==> src/rtl/startup_disp_pkg.sv <==
// Shared defaults, serializer state encoding and the fixed startup pattern table
// for the startup display pattern driver.
package startup_disp_pkg;

    localparam int DEF_NPAT     = 8;
    localparam int DEF_PAT_W    = 16;
    localparam int DEF_SCLK_DIV = 4;
    localparam int DEF_TMR_W    = 16;

    typedef enum logic [1:0] {
        SER_IDLE  = 2'd0,
        SER_SHIFT = 2'd1,
        SER_LATCH = 2'd2
    } ser_state_t;

    // Entry 0 is the blank pattern; the rest fill the panel in from both ends.
    function automatic logic [15:0] pat_lookup(input int unsigned idx);
        logic [15:0] pat;
        case (idx)
            0:       pat = 16'h0000;
            1:       pat = 16'h8001;
            2:       pat = 16'hC003;
            3:       pat = 16'hE007;
            4:       pat = 16'hF00F;
            5:       pat = 16'hF81F;
            6:       pat = 16'hFC3F;
            7:       pat = 16'hFFFF;
            default: pat = 16'h0000;
        endcase
        return pat;
    endfunction

endpackage

==> src/rtl/disp_shift_out.sv <==
// Serializes one captured pattern MSB first to the display shift register,
// then pulses the latch; all outputs are registered.
module disp_shift_out
    import startup_disp_pkg::*;
#(
    parameter int PAT_W    = DEF_PAT_W,
    parameter int SCLK_DIV = DEF_SCLK_DIV
) (
    input  logic             CLK,
    input  logic             RST,
    input  logic             CLEAR,
    input  logic             LOAD,
    input  logic [PAT_W-1:0] PATTERN,
    output logic             SCLK,
    output logic             SDAT,
    output logic             LATCH,
    output logic             BUSY
);

    localparam int PH_W  = (2 * SCLK_DIV > 1) ? $clog2(2 * SCLK_DIV) : 1;
    localparam int BIT_W = (PAT_W > 1) ? $clog2(PAT_W) : 1;

    localparam logic [PH_W-1:0]  PH_HALF = PH_W'(SCLK_DIV - 1);
    localparam logic [PH_W-1:0]  PH_LAST = PH_W'(2 * SCLK_DIV - 1);
    localparam logic [BIT_W-1:0] BIT_TOP = BIT_W'(PAT_W - 1);

    ser_state_t       state, state_n;
    logic [PAT_W-1:0] shreg, shreg_n;
    logic [BIT_W-1:0] bit_idx, bit_idx_n;
    logic [PH_W-1:0]  phase, phase_n;
    logic             sclk_n, sdat_n, latch_n, busy_n;

    always_ff @(posedge CLK) begin
        if (RST) begin
            state   <= SER_IDLE;
            shreg   <= '0;
            bit_idx <= '0;
            phase   <= '0;
            SCLK    <= 1'b0;
            SDAT    <= 1'b0;
            LATCH   <= 1'b0;
            BUSY    <= 1'b0;
        end else begin
            state   <= state_n;
            shreg   <= shreg_n;
            bit_idx <= bit_idx_n;
            phase   <= phase_n;
            SCLK    <= sclk_n;
            SDAT    <= sdat_n;
            LATCH   <= latch_n;
            BUSY    <= busy_n;
        end
    end

    // Outputs are computed one cycle ahead so SDAT only moves on a low-phase start.
    always_comb begin
        state_n   = state;
        shreg_n   = shreg;
        bit_idx_n = bit_idx;
        phase_n   = phase;
        sclk_n    = SCLK;
        sdat_n    = SDAT;
        latch_n   = LATCH;
        busy_n    = BUSY;

        if (CLEAR) begin
            state_n   = SER_IDLE;
            shreg_n   = '0;
            bit_idx_n = '0;
            phase_n   = '0;
            sclk_n    = 1'b0;
            sdat_n    = 1'b0;
            latch_n   = 1'b0;
            busy_n    = 1'b0;
        end else begin
            unique case (state)
                SER_IDLE: begin
                    if (LOAD) begin
                        state_n   = SER_SHIFT;
                        shreg_n   = PATTERN;
                        bit_idx_n = BIT_TOP;
                        phase_n   = '0;
                        sclk_n    = 1'b0;
                        sdat_n    = PATTERN[PAT_W-1];
                        latch_n   = 1'b0;
                        busy_n    = 1'b1;
                    end
                end
                SER_SHIFT: begin
                    if (phase != PH_LAST) begin
                        phase_n = phase + PH_W'(1);
                        sclk_n  = (phase >= PH_HALF);
                    end else if (bit_idx == '0) begin
                        state_n = SER_LATCH;
                        shreg_n = '0;
                        phase_n = '0;
                        sclk_n  = 1'b0;
                        sdat_n  = 1'b0;
                        latch_n = 1'b1;
                    end else begin
                        bit_idx_n = bit_idx - BIT_W'(1);
                        shreg_n   = shreg << 1;
                        phase_n   = '0;
                        sclk_n    = 1'b0;
                        sdat_n    = shreg[PAT_W-2];
                    end
                end
                SER_LATCH: begin
                    if (phase == PH_HALF) begin
                        state_n = SER_IDLE;
                        phase_n = '0;
                        latch_n = 1'b0;
                        busy_n  = 1'b0;
                    end else begin
                        phase_n = phase + PH_W'(1);
                    end
                end
                default: begin
                    state_n = SER_IDLE;
                end
            endcase
        end
    end

endmodule

==> src/rtl/startup_pattern_driver.sv <==
// Datapath behind the startup display sequencer: timer, pattern address/DONE,
// pattern table lookup, display blanking and the serial display driver.
module startup_pattern_driver
    import startup_disp_pkg::*;
#(
    parameter int NPAT     = DEF_NPAT,
    parameter int PAT_W    = DEF_PAT_W,
    parameter int SCLK_DIV = DEF_SCLK_DIV,
    parameter int TMR_W    = DEF_TMR_W
) (
    input  logic             CLK,
    input  logic             RST,
    input  logic             CLEAR,
    input  logic             DISP,
    input  logic             LOAD_PAT,
    input  logic             NXT_ADR,
    input  logic             RST_TMR,
    output logic [TMR_W-1:0] TMR,
    output logic             DONE,
    output logic             DSP_SCLK,
    output logic             DSP_SDAT,
    output logic             DSP_LATCH,
    output logic             DSP_BLANK,
    output logic             BUSY
);

    localparam int ADR_W = (NPAT > 1) ? $clog2(NPAT) : 1;
    localparam logic [ADR_W-1:0] ADR_LAST = ADR_W'(NPAT - 1);

    logic [ADR_W-1:0] adr;
    logic [PAT_W-1:0] pattern;

    // Saturating so a long wait never looks like a fresh count to the FSM.
    always_ff @(posedge CLK) begin
        if (RST || RST_TMR) begin
            TMR <= '0;
        end else if (TMR != '1) begin
            TMR <= TMR + TMR_W'(1);
        end
    end

    always_ff @(posedge CLK) begin
        if (RST) begin
            adr <= '0;
        end else if (CLEAR) begin
            adr <= '0;
        end else if (NXT_ADR && (adr < ADR_LAST)) begin
            adr <= adr + ADR_W'(1);
        end
    end

    // DONE lags ADR by a cycle; the FSM's skip state absorbs that delay.
    always_ff @(posedge CLK) begin
        if (RST) begin
            DONE      <= 1'b0;
            DSP_BLANK <= 1'b1;
        end else begin
            DONE      <= (adr == ADR_LAST);
            DSP_BLANK <= ~DISP;
        end
    end

    always_comb begin
        pattern = PAT_W'(pat_lookup(32'(adr)));
    end

    disp_shift_out #(
        .PAT_W    (PAT_W),
        .SCLK_DIV (SCLK_DIV)
    ) u_shift (
        .CLK     (CLK),
        .RST     (RST),
        .CLEAR   (CLEAR),
        .LOAD    (LOAD_PAT),
        .PATTERN (pattern),
        .SCLK    (DSP_SCLK),
        .SDAT    (DSP_SDAT),
        .LATCH   (DSP_LATCH),
        .BUSY    (BUSY)
    );

endmodule

==> config.mk <==
export PLATFORM = asap7
export DESIGN_NAME = startup_pattern_driver
export DESIGN_NICKNAME = d
export VERILOG_FILES = /design/src/rtl/startup_disp_pkg.sv /design/src/rtl/disp_shift_out.sv /design/src/rtl/startup_pattern_driver.sv
export SDC_FILE = /design/constraint.sdc
export NUM_CORES = 1
export LEC_CHECK = 0
export ABC_AREA = 1
export ABC_CLOCK_PERIOD_IN_PS = 275
export BUFFER_PORTS_ARGS = -buffer_cell BUFx2_ASAP7_75t_R
export CAP_MARGIN = 15
export CELL_PAD_IN_SITES_DETAIL_PLACEMENT = 1
export CELL_PAD_IN_SITES_GLOBAL_PLACEMENT = 1
export CORE_ASPECT_RATIO = 1.4
export CORE_UTILIZATION = 35
export CORNER = TC
export DETAILED_ROUTE_END_ITERATION = 12
export GPL_TIMING_DRIVEN = 0
export PLACE_DENSITY = 0.75
export SLEW_MARGIN = 30
export SYNTH_ARGS = -nofsm -noshare
export SYNTH_HDL_FRONTEND = slang
export SYNTH_SLANG_ARGS = --single-unit
==> constraint.sdc <==
# times in ps, capacitances in fF
create_clock -name CLK -period 275 [get_ports CLK]
set_input_delay 55 -clock CLK [delete_from_list [all_inputs] [get_ports CLK]]
set_output_delay 55 -clock CLK [all_outputs]
set_load 3 [all_outputs]
---- Word-level counts from Yosys, hierarchy flattened ----
Memory sizes are Yosys's and may differ from the RTL's. A register that Yosys moved wholly into a read port is not among the register bits.
Index checks and enable logic that the tools add are counted.
W data, S select, Z words.
word-level totals
  RAM bits ................................ 0
  latch bits .............................. 0
  output and inout bits ................... 22
  word-level logic and storage cells ...... 78
  memories kept ........................... 1
  memory bits (read-only) ................. 128
  bits in registers ....................... 49
  input port bits ......................... 7
memory list
  name             words  width  rd ports  clocked after memory_dff  wr ports  RTL line                text
  (no name shown)  8      16     1         1                         0         startup_disp_pkg.sv:19  case (idx)
operators by class
  equality and inequality tests ........... 11
  multiply operators ...................... 0
  bitwise gates (word level) .............. 1
  div/mod/pow operators ................... 0
  multiplexer cells ....................... 32
  reduce and logical (&&, ||, !) cells .... 15
  shift operators ......................... 0
  order comparisons ....................... 2
  $add $sub $neg .......................... 4
operators by type and width
  kind                     number
  $mux W15                 3
  $pmux W15 S2             1
  $add A16 B1 Y16 const B  1
  $ne A16 B16 Y1 const B   1
  $mux W3                  5
  $mux W4                  3
  $mux W1                  9
  $pmux W3 S3              1
  $mux W2                  4
  $pmux W4 S2              1
  $reduce_and A4 Y1        2
  $add A3 B1 Y3 const B    2
  $ne A2 B2 Y1 const B     3
  $pmux W1 S2              3
  $pmux W2 S3              1
  $reduce_and A3 Y1        2
  $reduce_and A5 Y1        1
  $logic_not A4 Y1         1
  $ne A2 B1 Y1 const B     2
  $reduce_and A2 Y1        2
  $reduce_bool A2 Y1       2
  $sub A4 B1 Y4 const B    1
  $eq A3 B2 Y1 const B     1
  $eq A3 B3 Y1 const B     1
  other kinds (12)         12

---- Longest topological paths before layout ----
Gate-level depths: netlist of run 1.
  depth in word-level cells ............... 4
  depth in mapped cells ................... 8

---- Hierarchy ----
Synthesis of run 1 repeated with hierarchy kept, for this count alone.
second synthesis, totals
  cells, all modules ...................... 334
  area, all modules ....................... 44.367 um2
modules (own cells, without submodules)
  module                  cells an instance  instances  area an instance (um2)  sequential area each (um2)
  disp_shift_out          190                1          24.596                  8.165
  startup_pattern_driver  144                1          19.770                  8.165

---- Least setup slack after synthesis of run 1 ----
OpenSTA, ideal clock, no wires.
  kind .................................... register to register
  from .................................... register TMR[1]
  to ...................................... register TMR[0]
  required time ........................... 253.5 ps
  setup slack ............................. 40.1 ps
  data arrival time ....................... 213.5 ps
  stages on the path, launching flop included .. 8
  period minus slack after synthesis ...... 234.9 ps
  cells stage by stage .................... DFFHQNx1 -> NOR2x2 -> NAND3x2 -> NOR3x2 -> NAND2x2 -> OR2x6 -> BUFx12f -> AOI21x1
between the ends
  cells in the longest elaborated chain, start to end .. 1
RTL lines
  element                 RTL line                      text
  from (decl)             startup_pattern_driver.sv:18  output logic [TMR_W-1:0] TMR,
  from (signal assigned)  startup_pattern_driver.sv:38  TMR <= TMR + TMR_W'(1);
  $ne A16 B16 Y1          startup_pattern_driver.sv:37  end else if (TMR != '1) begin
No other way between the ends.
A chain may end at the register's enable or synchronous reset.

---- Worst setup path after layout of run 1 ----
  from .................................... register u_shift.state[1]
  to ...................................... register u_shift.shreg[8]
between the ends
  cells in the longest elaborated chain, start to end .. 3
  elaborated cells between the ends (all ways) .. 7
  those cells by class .................... eq/ne: 3; mux: 1; reduce/logical: 3
RTL lines
  element                                                                     RTL line              text
  from (decl)                                                                 disp_shift_out.sv:27  ser_state_t state, state_n;
  from (signal assigned)                                                      disp_shift_out.sv:44  state <= state_n;
  $eq A2 B1 Y1 / $logic_not A2 Y1 (equally long branches)                     disp_shift_out.sv:76  unique case (state)
  $ne A2 B2 Y1 (no source line) / $reduce_bool A2 Y1 (equally long branches)  -
  $reduce_and A3 Y1 (no source line)                                          -
  to (signal assigned)                                                        disp_shift_out.sv:45  shreg <= shreg_n;
  to (decl)                                                                   disp_shift_out.sv:28  logic [PAT_W-1:0] shreg, shreg_n;
Parallel ways exist; a longest one is shown, timed or not.

==> qor.yml, run 1 <==
sta:
  slew_viol_final: 0
  finalHoldViolCount: 0
  setup_ws_ps: 19.1
  fmax_mhz: 3910
  worst_pin_slew_ps: 65.2
  rsz0062_at_grt: "false"
  fin_crit_sh: 0.931
  max_slew_margin: 0.796
  skew_ps: 4.24
  setup_violations: 0
  finalSetupTns_ps: 0
  period_needed_ps: 256
power_and_ir_drop:
  switchingPower_mw: 0.115
  clkPwrFrac: 0.296
  swShare: 0.264
  power_frac_comb: 0.129
  p_seq_frac: 0.575
  p_per_area_mw_per_mm2: 9860
  vdd_drop_max_mv: 3.39
  p_leak_nw: 37.8
  p_int_mw: 0.323
grt:
  grtUsageTotal: 0.0496
  overflow: 0
  first_global_vias: 2503
  grt_max_degree: 17
  grt_pass1_wl_um: 1040
yosys:
  synthArstFlopShare: 0
  synth_area_um2: 38.8
  synth_area_leader_cell: "DFFHQNx1"
  synth_nets: 300
  synth_fa_ha_area_frac: 0
  synth_area_leaders: "DFFHQNx1, AOI21x1, AO21x1"
  synth.ff_latch_count: 56
  avgSynthCellArea_um2: 0.133
  synth_top_area_frac: 0.421
  syn_inst: 293
  ys_types: 28
  yosys_warnings: 1
  yosysSeqAreaShare: 0.421
  synth-simple-area-share: 0.200
  synth_compound_area_frac: 0.248
  synth-xor-area-share: 0.0496
  ys.flop_type: "DFFHQNx1"
  synth_comb_area_leader: "compound AO/OA/AOI/OAI gates"
worst_hold_path:
  whs_path_depth: 3
  min_to: "DSP_BLANK"
  hold_class: "input port to flop"
  min_from: "RST"
floorplanning:
  dieArea_um2: 158
  coreArea_um2: 108
  die_w_um: 10.9
  io_pins: 29
  initial_core_util: 0.361
  die_y_um: 14.5
  rows: 45
layout:
  layout-drive-gt1-share: 0.291
  stdcell_area_um2: 44.4
  finalNetCount: 336
  n_antenna_cell: 0
  area_growth_pct: 14.4
setup_path:
  crit_chain: "INVx2 -> NOR2x2 -> OAI21x1 -> NAND2x2 -> INVx2 -> OA21x2 -> AOI21x1"
  cpMaxStageDelayCell: "DFFHQNx1"
  regToRegStartpoint: "u_shift.state[1]"
  critPathMaxStageDelay_ps: 77
  rr_endpoint: "u_shift.shreg[8]"
  rrSetupSlack_ps: 19
  worstPathMaxFanout: 10
  critPathLaunch: "u_shift.state[1]"
  cpMostUsedCell: "INVx2"
  critPathBufInv: 2
  endpoint_kind: "flop"
  criticalPathCategory: "flop to flop"
  required_ps: 322
  crit_family: "flip-flops"
  arrival_ps: 303
  start_kind: "flop"
  worstRegToRegCells: 7
route:
  first_pass_iters: 3
  ant_nets: 0
  routedWlPerCell_um: 1.43
  drtIter0Drc: 47
  drcViolationCount: 0
  drt-total-wl_um: 599
  vias: 2367
  avgViaCountPerCell: 5.64
place:
  gp_congestion: 0.536
  place_area_um2: 43.5
  dp_hpwl_um: 479
  dp_slack_ps: 18.3
  port_buffers: 28
clock_network:
  clockBufferDepth: 2
  cts_setup_buffers: 0
  cts_buffers: 5
  cts_tree: "done"
  clockRootBuffer: "BUFx4"
  clk_latency_ps: 60
  htree_levels: 2
  clock-sinks: 56
  clk_pin_slew_ps: 31
job:
  cap_violations: 0
run_status:
  outcome: "finished clean"
worst min-delay path: stages:
cell and delay [ps]:
BUFx2 18, INVx1 11, NAND2x1 9
cell type report:
cell class                      instances  area [um^2]
Buffer                                 10        0.948
Multi-Input combinational cell        180         19.3
Sequential cell                        56         16.3
Timing Repair Buffer                   29         2.11
Clock buffer                            7        0.787
Fill cell                             687         63.2
Tap cell                               90         2.62
Clock inverter                          1       0.0729
Inverter                               47         2.23
flip-flops by register name (all words and copies together) (netlist names):
register,cells
u_shift.LATCH,1
u_shift.SDAT,1
TMR,16
adr,3
DSP_BLANK,1
u_shift.state,2
u_shift.bit_idx,4
u_shift.shreg,15
u_shift.BUSY,1
u_shift.phase,3
u_shift.SCLK,1
pattern,7
DONE,1
what timing repair did:
item,CTS,global route
endpoints found under the hold margin,1,0
resized for setup,0,0
hold buffers,1,0
worst max path at each step:
stage | endpoint | slack (ps) | depth (start not counted)
3_3_place_gp | u_shift.shreg[6] | 20 | 7
5_1_grt | u_shift.shreg[7] | 4 | 7
3_5_place_dp | u_shift.shreg[6] | 18 | 7
6_report | u_shift.shreg[8] | 19 | 7
2_1_floorplan | TMR[0] | 40 | 7
4_1_cts | u_shift.shreg[6] | 16 | 7
per-layer routing:
layer | wire length [um] | vias to the layer above | GRT usage
M3 | 327 | 58 | 0.112
M4 | 28 | 21 | 0.0176
M5 | 18 | 0 | 0.0190
M2 | 224 | 1273 | 0.0899
M7 | 0 | - | 0
M1 | - | 1015 | -
M6 | 0 | 0 | 0
kinds of logic (layout without fill, tap and decap cells):
kind of cell | count (synthesis) | in the layout
AO/OA/AOI/OAI | 92 | 92
buffers and inverters | 57 | 94
AND/OR/NAND/NOR | 76 | 76
flip-flops | 56 | 56
XOR/XNOR | 12 | 12
power by group through the flow:
stage | Sequential, mW | Clock (mW) | Combinational (mW)
after CTS | 0.252 | 0.132 | 0.0571
after detailed placement | 0.263 | 0 | 0.0568
after global routing | 0.252 | 0.139 | 0.0598
after floorplan | 0.262 | 0 | 0.0482
after global placement | 0.263 | 0 | 0.0563
final | 0.252 | 0.130 | 0.0564
Yosys cell counts (2+ instances only):
| master | number |
|---|---|
| INVx1 | 41 |
| AO21x1 | 32 |
| OR3x1 | 18 |
| OA21x2 | 13 |
| NOR2x2 | 4 |
| AND2x2 | 5 |
| OAI21x1 | 4 |
| AOI21x1 | 41 |
| NAND3x1 | 2 |
| BUFx3 | 2 |
| XOR2x2 | 11 |
| NAND2x1 | 16 |
| NAND2x2 | 4 |
| DFFHQNx1 | 56 |
| AND3x1 | 7 |
| INVx2 | 5 |
| NOR2x1 | 15 |
| BUFx2 | 7 |
metrics by stage:
stage	power, mW	util	instances	hold slack (ps)
after floorplan	0.310	-	293	51.1
after global placement	0.319	0.404	411	53.3
after detailed placement	0.319	0.404	411	53.6
after CTS	0.442	0.413	420	14.7
after global routing	0.451	0.413	420	12.8
final	0.438	0.413	420	15.9
layout by cell type, fill, tap and decap left out:
| cell | n |
|---|---|
| NOR2x2 | 4 |
| BUFx10 | 1 |
| BUFx4 | 5 |
| DFFHQNx1 | 56 |
| OAI22x1 | 1 |
| OR3x1 | 18 |
| XOR2x2 | 11 |
| AO21x2 | 1 |
| INVx3 | 1 |
| NAND2x2 | 4 |
| AND4x1 | 1 |
| NOR3x2 | 1 |
| OAI21x1 | 4 |
| BUFx2 | 37 |
| AND2x2 | 5 |
| XNOR2x2 | 1 |
| AOI21x1 | 41 |
| BUFx3 | 2 |
| NOR2x1 | 15 |
| BUFx12f | 1 |
| AO21x1 | 32 |
| NAND3x2 | 1 |
| NAND3x1 | 2 |
| OR2x2 | 1 |
| OR2x6 | 1 |
| INVx1 | 41 |
| AND3x1 | 7 |
| OA21x2 | 13 |
| NAND2x1 | 16 |
| INVx8 | 1 |
| INVx2 | 5 |
Note: power is estimated with default switching activity, not from simulation.
==> inputs of run 2 (changes only) <==
--- a/config.mk
+++ b/config.mk
@@ -14,6 +14,7 @@
 export CORE_ASPECT_RATIO = 1.4
 export CORE_UTILIZATION = 35
 export CORNER = TC
+export CTS_BUF_LIST = BUFx16f_ASAP7_75t_R
 export DETAILED_ROUTE_END_ITERATION = 12
 export GPL_TIMING_DRIVEN = 0
 export PLACE_DENSITY = 0.75
==> run 2 against run 1 <==
Net effect:
- setup slack improved by 3.0 ps
- critical endpoint unchanged
- via count increased by 0.76%
- highest routed layer unchanged
- maximum frequency increased by 1.2%
- combinational power about the same
- hold slack improved by 6.9 ps
- global-route usage about the same
==> qor.yml, run 2 (synthesis results as in run 1) <==
route:
  drt-total-wl_um: 598  # -0.17%
  avgViaCountPerCell: 5.69  # +1.0%
  drcViolationCount: 0  # unchanged
  wl_m2_um: 230  # +2.7%
  wl_m4_um: 26  # -7.1%
  vias: 2385  # +0.76%
  first_pass_iters: 3  # unchanged
  m3WireLength_um: 323  # -1.2%
  ant_nets: 0  # unchanged
  topRoutingLayerUsed: "M5"
  drtIter0Drc: 37  # -21%
  routedWlPerCell_um: 1.43  # about the same
sta:
  max_slew_margin: 0.797  # +0.00109
  finalSetupTns_ps: 0  # unchanged
  rsz0062_at_grt: "false"
  fin_crit_sh: 0.920  # -0.0110
  period_needed_ps: 253  # -3.03 ps
  worst_pin_slew_ps: 64.9  # -0.347 ps
  finalHoldViolCount: 0  # unchanged
  slew_viol_final: 0  # unchanged
  skew_ps: 2.73  # -1.51 ps
  setup_violations: 0  # unchanged
  fmax_mhz: 3950  # +1.2%
clock_network:
  clockRootBuffer: "BUFx16f"
  cts_buffers: 5  # unchanged
  clk_latency_ps: 42  # -18 ps
  clockBufferDepth: 2  # unchanged
  clk_pin_slew_ps: 13  # -18 ps
  cts_tree: "done"
  postCtsHoldBufs: 0  # -1
  cts_setup_buffers: 0  # unchanged
  cts_resized: 0  # unchanged
  clock-sinks: 56  # unchanged
  htree_levels: 2  # unchanged
grt:
  grt_pass1_wl_um: 1040  # about the same
  grt_max_degree: 17  # unchanged
  overflow: 0  # unchanged
  first_global_vias: 2501  # -0.080%
  grtUsageTotal: 0.0494  # -0.000133
setup_path:
  criticalPathCategory: "flop to flop"
  worstPathMaxFanout: 10  # unchanged
  critPathCapture: "u_shift.shreg[8]"
  arrival_ps: 281  # -22 ps
  worstRegToRegCells: 7  # unchanged
  critPathBufInv: 2  # unchanged
  endpoint_kind: "flop"
  regToRegStartpoint: "u_shift.state[1]"
  rrSetupSlack_ps: 22  # +3 ps
  cpMaxStageDelayCell: "DFFHQNx1"
  required_ps: 303  # -19 ps
  critPathLaunch: "u_shift.state[1]"
  critPathMaxStageDelay_ps: 72  # -5 ps
  rr_endpoint: "u_shift.shreg[8]"
  crit_chain: "INVx2 -> NOR2x2 -> OAI21x1 -> NAND2x2 -> INVx2 -> OA21x2 -> AOI21x1"
  start_kind: "flop"
  crit_family: "flip-flops"
  cpMostUsedCell: "INVx2"
  cp.depth: 7  # unchanged
layout:
  stdcell_area_um2: 45.3  # +1.9%
  finalNetCount: 335  # -0.30%
  largest-register: "TMR"
  n_antenna_cell: 0  # unchanged
  final_cell_mix: "DFFHQNx1, INVx1, AOI21x1, BUFx2, AO21x1"
  final_common_cell: "DFFHQNx1"
  layout-drive-gt1-share: 0.286  # -0.00519
  final_core_util: 0.421  # +0.00786
  area_growth_pct: 16.6
  largest_reg_flops: 16  # unchanged
power_and_ir_drop:
  clkPwrFrac: 0.411  # +0.115
  p_seq_frac: 0.484  # -0.091
  switchingPower_mw: 0.128  # +11%
  p_per_area_mw_per_mm2: 11700  # +19%
  vdd_drop_max_mv: 4.56  # +34%
  p_leak_nw: 39.4  # +4.2%
  p_int_mw: 0.402  # +25%
  power_frac_comb: 0.106  # -0.023
  swShare: 0.242  # -0.0220
floorplanning:
  initial_core_util: 0.361  # unchanged
  die_w_um: 10.9  # unchanged
  die_y_um: 14.5  # unchanged
  rows: 45  # unchanged
  dieArea_um2: 158  # unchanged
  coreArea_um2: 108  # unchanged
  io_pins: 29  # unchanged
place:
  gp_congestion: 0.536  # unchanged
  dp_hpwl_um: 479  # unchanged
  port_buffers: 28  # unchanged
  place_area_um2: 43.5  # unchanged
run_status:
  outcome: "finished clean"
job:
  cap_violations: 0  # unchanged
worst_hold_path:
  hold_class: "input port to flop"
  whs_path_depth: 2  # -1
-- run 2: changes by cell type in the layout (fill, tap and decap cells not counted) --
cell	before	now
INVx1	41	42
INVx2	5	6
BUFx4	5	0
BUFx10	1	0
BUFx2	37	35
BUFx16f	0	5
-- run 2: through the flow --
step | hold slack (ps) | cells | total power, mW | setup slack [ps]
finish | 22.8 | 419 | 0.530 | 22.1
floorplan | 51.1 | 293 | 0.310 | 40.1
global placement | 53.3 | 411 | 0.319 | 19.9
CTS | 22.7 | 419 | 0.535 | 21.5
global route | 21.4 | 419 | 0.544 | 9.36
detailed placement | 53.6 | 411 | 0.319 | 18.3
-- run 2: worst register-to-register path, stage by stage (launching register included) --
cell      delay, ps
DFFHQNx1         72
INVx2            20
NOR2x2           20
OAI21x1          25
NAND2x2          28
INVx2            26
OA21x2           32
AOI21x1          15
-- run 2: cell type report --
class / instances / area (um^2)
clock inverter: 3 / 0.175
multi-input combinational: 180 / 19.3
buffer: 10 / 0.948
fill: 687 / 62.3
tap: 90 / 2.62
inverter: 47 / 2.23
sequential: 56 / 16.3
clock buffer: 5 / 1.60
timing repair buffer: 28 / 2.04
-- run 2: worst min path at each step --
| stage | startpoint | to |
|---|---|---|
| after floorplan | DISP | DSP_BLANK |
| after global placement | TMR[14] | TMR[14] |
| after detailed placement | TMR[14] | TMR[14] |
| after CTS | DISP | DSP_BLANK |
| after global routing | DISP | DSP_BLANK |
| final | DISP | DSP_BLANK |
-- run 2: power groups by stage --
stage	sequential (mW)	combinational [mW]	clock, mW
floorplan	0.262	0.0482	0
global placement	0.263	0.0563	0
detailed placement	0.263	0.0568	0
global route	0.256	0.0594	0.228
finish	0.256	0.0561	0.218
CTS	0.256	0.0568	0.222
-- run 2: routing by layer --
layer / GRT usage / vias to the layer above
M1: - / 1013
M2: 0.0903 / 1291
M3: 0.112 / 60
M4: 0.0168 / 21
M5: 0.0190 / 0
M6: 0 / 0
M7: 0 / -
==> inputs of run 3 (changes only) <==
--- a/config.mk
+++ b/config.mk
@@ -5,7 +5,6 @@
 export SDC_FILE = /design/constraint.sdc
 export NUM_CORES = 1
 export LEC_CHECK = 0
-export ABC_AREA = 1
 export ABC_CLOCK_PERIOD_IN_PS = 275
 export BUFFER_PORTS_ARGS = -buffer_cell BUFx2_ASAP7_75t_R
 export CAP_MARGIN = 15
@@ -17,7 +16,7 @@
 export CTS_BUF_LIST = BUFx16f_ASAP7_75t_R
 export DETAILED_ROUTE_END_ITERATION = 12
 export GPL_TIMING_DRIVEN = 0
-export PLACE_DENSITY = 0.75
+export PLACE_DENSITY = 0.74
 export SLEW_MARGIN = 30
 export SYNTH_ARGS = -nofsm -noshare
 export SYNTH_HDL_FRONTEND = slang
==> run 3 against run 2 <==
Net effect:
- critical path depth decreased by 2
- first-iteration DRC count grew 49%
- critical path type unchanged
- final cell count fell by 1.2%
- combinational power decreased by 8.6%
- core utilization grew 0.61 points
- total power increased by 4.2%
- final area up 1.4%
- critical endpoint is now u_shift.bit_idx[2]
- clock skew fell by 0.25 ps
- maximum frequency shrank 4.8%
==> qor.yml, run 3 <==
layout:
  largest_reg_flops: 16  # unchanged
  final_common_cell: "DFFHQNx1"
  area_growth_pct: 17.8
  final_cell_mix: "DFFHQNx1, BUFx2, INVx1, OA211x2, AO21x1"
  n_antenna_cell: 0  # unchanged
  layout-drive-gt1-share: 0.346  # +0.0600
  finalNetCount: 330  # -1.5%
  largest-register: "TMR"
place:
  dp_hpwl_um: 511  # +6.8%
  port_buffers: 28  # unchanged
  gp_congestion: 0.549  # +2.5%
  dp_slack_ps: 4.88  # -13.4 ps
sta:
  setup_ws_ps: 9.52  # -12.6 ps
  max_slew_margin: 0.784  # -0.0128
  rsz0062_at_grt: "false"
  setup_violations: 0  # unchanged
  finalSetupTns_ps: 0  # unchanged
  skew_ps: 2.48  # -0.254 ps
  fin_crit_sh: 0.965  # +0.0459
  worst_pin_slew_ps: 69.0  # +4.08 ps
  fmax_mhz: 3770  # -4.8%
  slew_viol_final: 0  # unchanged
  period_needed_ps: 265  # +12.6 ps
  finalHoldViolCount: 0  # unchanged
grt:
  grt_max_degree: 18  # +1
  grtUsageTotal: 0.0562  # +0.00672
  grt_pass1_wl_um: 1170  # +12%
  first_global_vias: 2553  # +2.1%
  overflow: 0  # unchanged
route:
  drt-total-wl_um: 706  # +18%
  routedWlPerCell_um: 1.71  # +19%
  avgViaCountPerCell: 6.22  # +9.3%
  drtIter0Drc: 55  # +49%
  ant_nets: 0  # unchanged
  vias: 2575  # +8.0%
  drcViolationCount: 0  # unchanged
  first_pass_iters: 2  # -1
setup_path:
  regToRegStartpoint: "u_shift.phase[1]"
  endpoint_kind: "flop"
  rr_endpoint: "u_shift.bit_idx[2]"
  required_ps: 304  # about the same
  worstPathMaxFanout: 10  # unchanged
  rrSetupSlack_ps: 10  # -13 ps
  worstRegToRegCells: 5  # -2
  criticalPathCategory: "flop to flop"
  start_kind: "flop"
  arrival_ps: 295  # +14 ps
yosys:
  yosys.cell_count.top_type: "DFFHQNx1"
  yosys_warnings: 1  # unchanged
  synth.ff_latch_count: 56  # unchanged
  ys.flop_type: "DFFHQNx1"
  avgSynthCellArea_um2: 0.136  # +2.9%
  synth_nets: 293  # -2.3%
  syn_inst: 286  # -2.4%
  synth_area_um2: 39.0  # +0.45%
  synth_top_area_frac: 0.419  # -0.00189
  ys_types: 29  # +3.6%
  yosysSeqAreaShare: 0.419  # -0.00189
  synthArstFlopShare: 0  # unchanged
  synth_area_leaders: "DFFHQNx1, OA211x2, AOI211x1"
  synth_area_leader_cell: "DFFHQNx1"
  synth_common_cells: "DFFHQNx1, INVx1, OA211x2"
worst_hold_path:
  min_from: "DISP"
  whs_path_depth: 2  # unchanged
  min_to: "DSP_BLANK"
  hold_class: "input port to flop"
clock_network:
  cts_tree: "done"
  clockRootBuffer: "BUFx16f"
  clk_pin_slew_ps: 13  # about the same
  clk_latency_ps: 41  # about the same
  cts_buffers: 5  # unchanged
  htree_levels: 2  # unchanged
  clock-sinks: 56  # unchanged
  clockBufferDepth: 2  # unchanged
power_and_ir_drop:
  vdd_drop_max_mv: 5.09  # +12%
  p_leak_nw: 39.9  # +1.3%
  p_per_area_mw_per_mm2: 12000  # +2.7%
floorplanning:
  io_pins: 29  # unchanged
  die_w_um: 10.9  # +0.18%
  coreArea_um2: 108  # unchanged
  rows: 45  # unchanged
  die_y_um: 14.5  # +0.19%
  initial_core_util: 0.362  # +0.00163
  dieArea_um2: 158  # +0.38%
run_status:
  outcome: "finished clean"
job:
  cap_violations: 0  # unchanged
-- run 3: cell count changes in the layout (fill, tap and decap cells not counted), moves of 8 or more --
cell / change
OR3x1: -8
XOR2x2: -11
OR4x1: +8
OA211x2: +26
AOI211x1: +17
AOI21x1: -33
AO21x1: -12
-- run 3: critical path, cell delays in order (launching register included) --
cell and delay [ps]:
DFFHQNx1 70, OR4x1 55, AOI21x1 32, BUFx3 37, AND3x1 29, OA31x2 27
-- run 3: worst max path at each step --
stage,startpoint,end,cells past startpoint,slack [ps]
after floorplan,TMR[7],TMR[0],5,24
after global placement,u_shift.state[1],u_shift.shreg[11],6,6
after detailed placement,u_shift.state[1],u_shift.shreg[11],6,5
after CTS,u_shift.state[1],u_shift.shreg[14],6,2
after global routing,u_shift.phase[1],u_shift.bit_idx[2],5,2
final,u_shift.phase[1],u_shift.bit_idx[2],5,10
-- run 3: cells by family after synthesis --
group                    synth area share
AO/OA/AOI/OAI                       0.309
AND/OR/NAND/NOR                     0.182
buffers and inverters              0.0830
flip-flops                          0.419
XOR/XNOR                          0.00411
adder cells (fa/ha/maj)           0.00336
-- run 3: through the flow --
step,instances,hold WS [ps],instance area [um^2],utilization,power [mW]
final,414,23.3,45.9,0.427,0.552
after detailed placement,404,53.0,43.7,0.406,0.313
after floorplan,286,50.7,39.0,-,0.304
after global routing,414,21.1,45.9,0.427,0.565
after CTS,412,22.1,45.7,0.425,0.555
after global placement,404,52.6,43.7,0.406,0.312
-- run 3: layout make-up --
class	count	area, um^2
fillers	662	61.7
multi-input cells	174	19.5
flip-flops and latches	56	16.3
well taps	90	2.62
repair buffers	30	2.22
clock buffers	6	1.92
plain buffers	19	1.62
inverters	37	1.62
clock inverters	2	0.131
-- run 3: metal layers --
layer	vias to the layer above	wire length, um	global-route usage
M7	-	0	0
M6	0	0	0
M5	0	21	0.0207
M4	19	31	0.0181
M3	65	349	0.114
M2	1416	303	0.121
M1	1075	-	-
-- run 3: repair_timing --
item / 4_1_cts / 5_1_grt
gates resized for setup: 0 / 2
setup buffers: 0 / 2
hold buffers: 0 / 0
endpoints found under the setup margin: 0 / 8
-- run 3: report_power, final --
part           switching (mW)  internal [mW]  leakage (nW)
registers             0.00493          0.250          12.4
clock network          0.0927          0.153          3.20
logic                  0.0282         0.0231          24.3
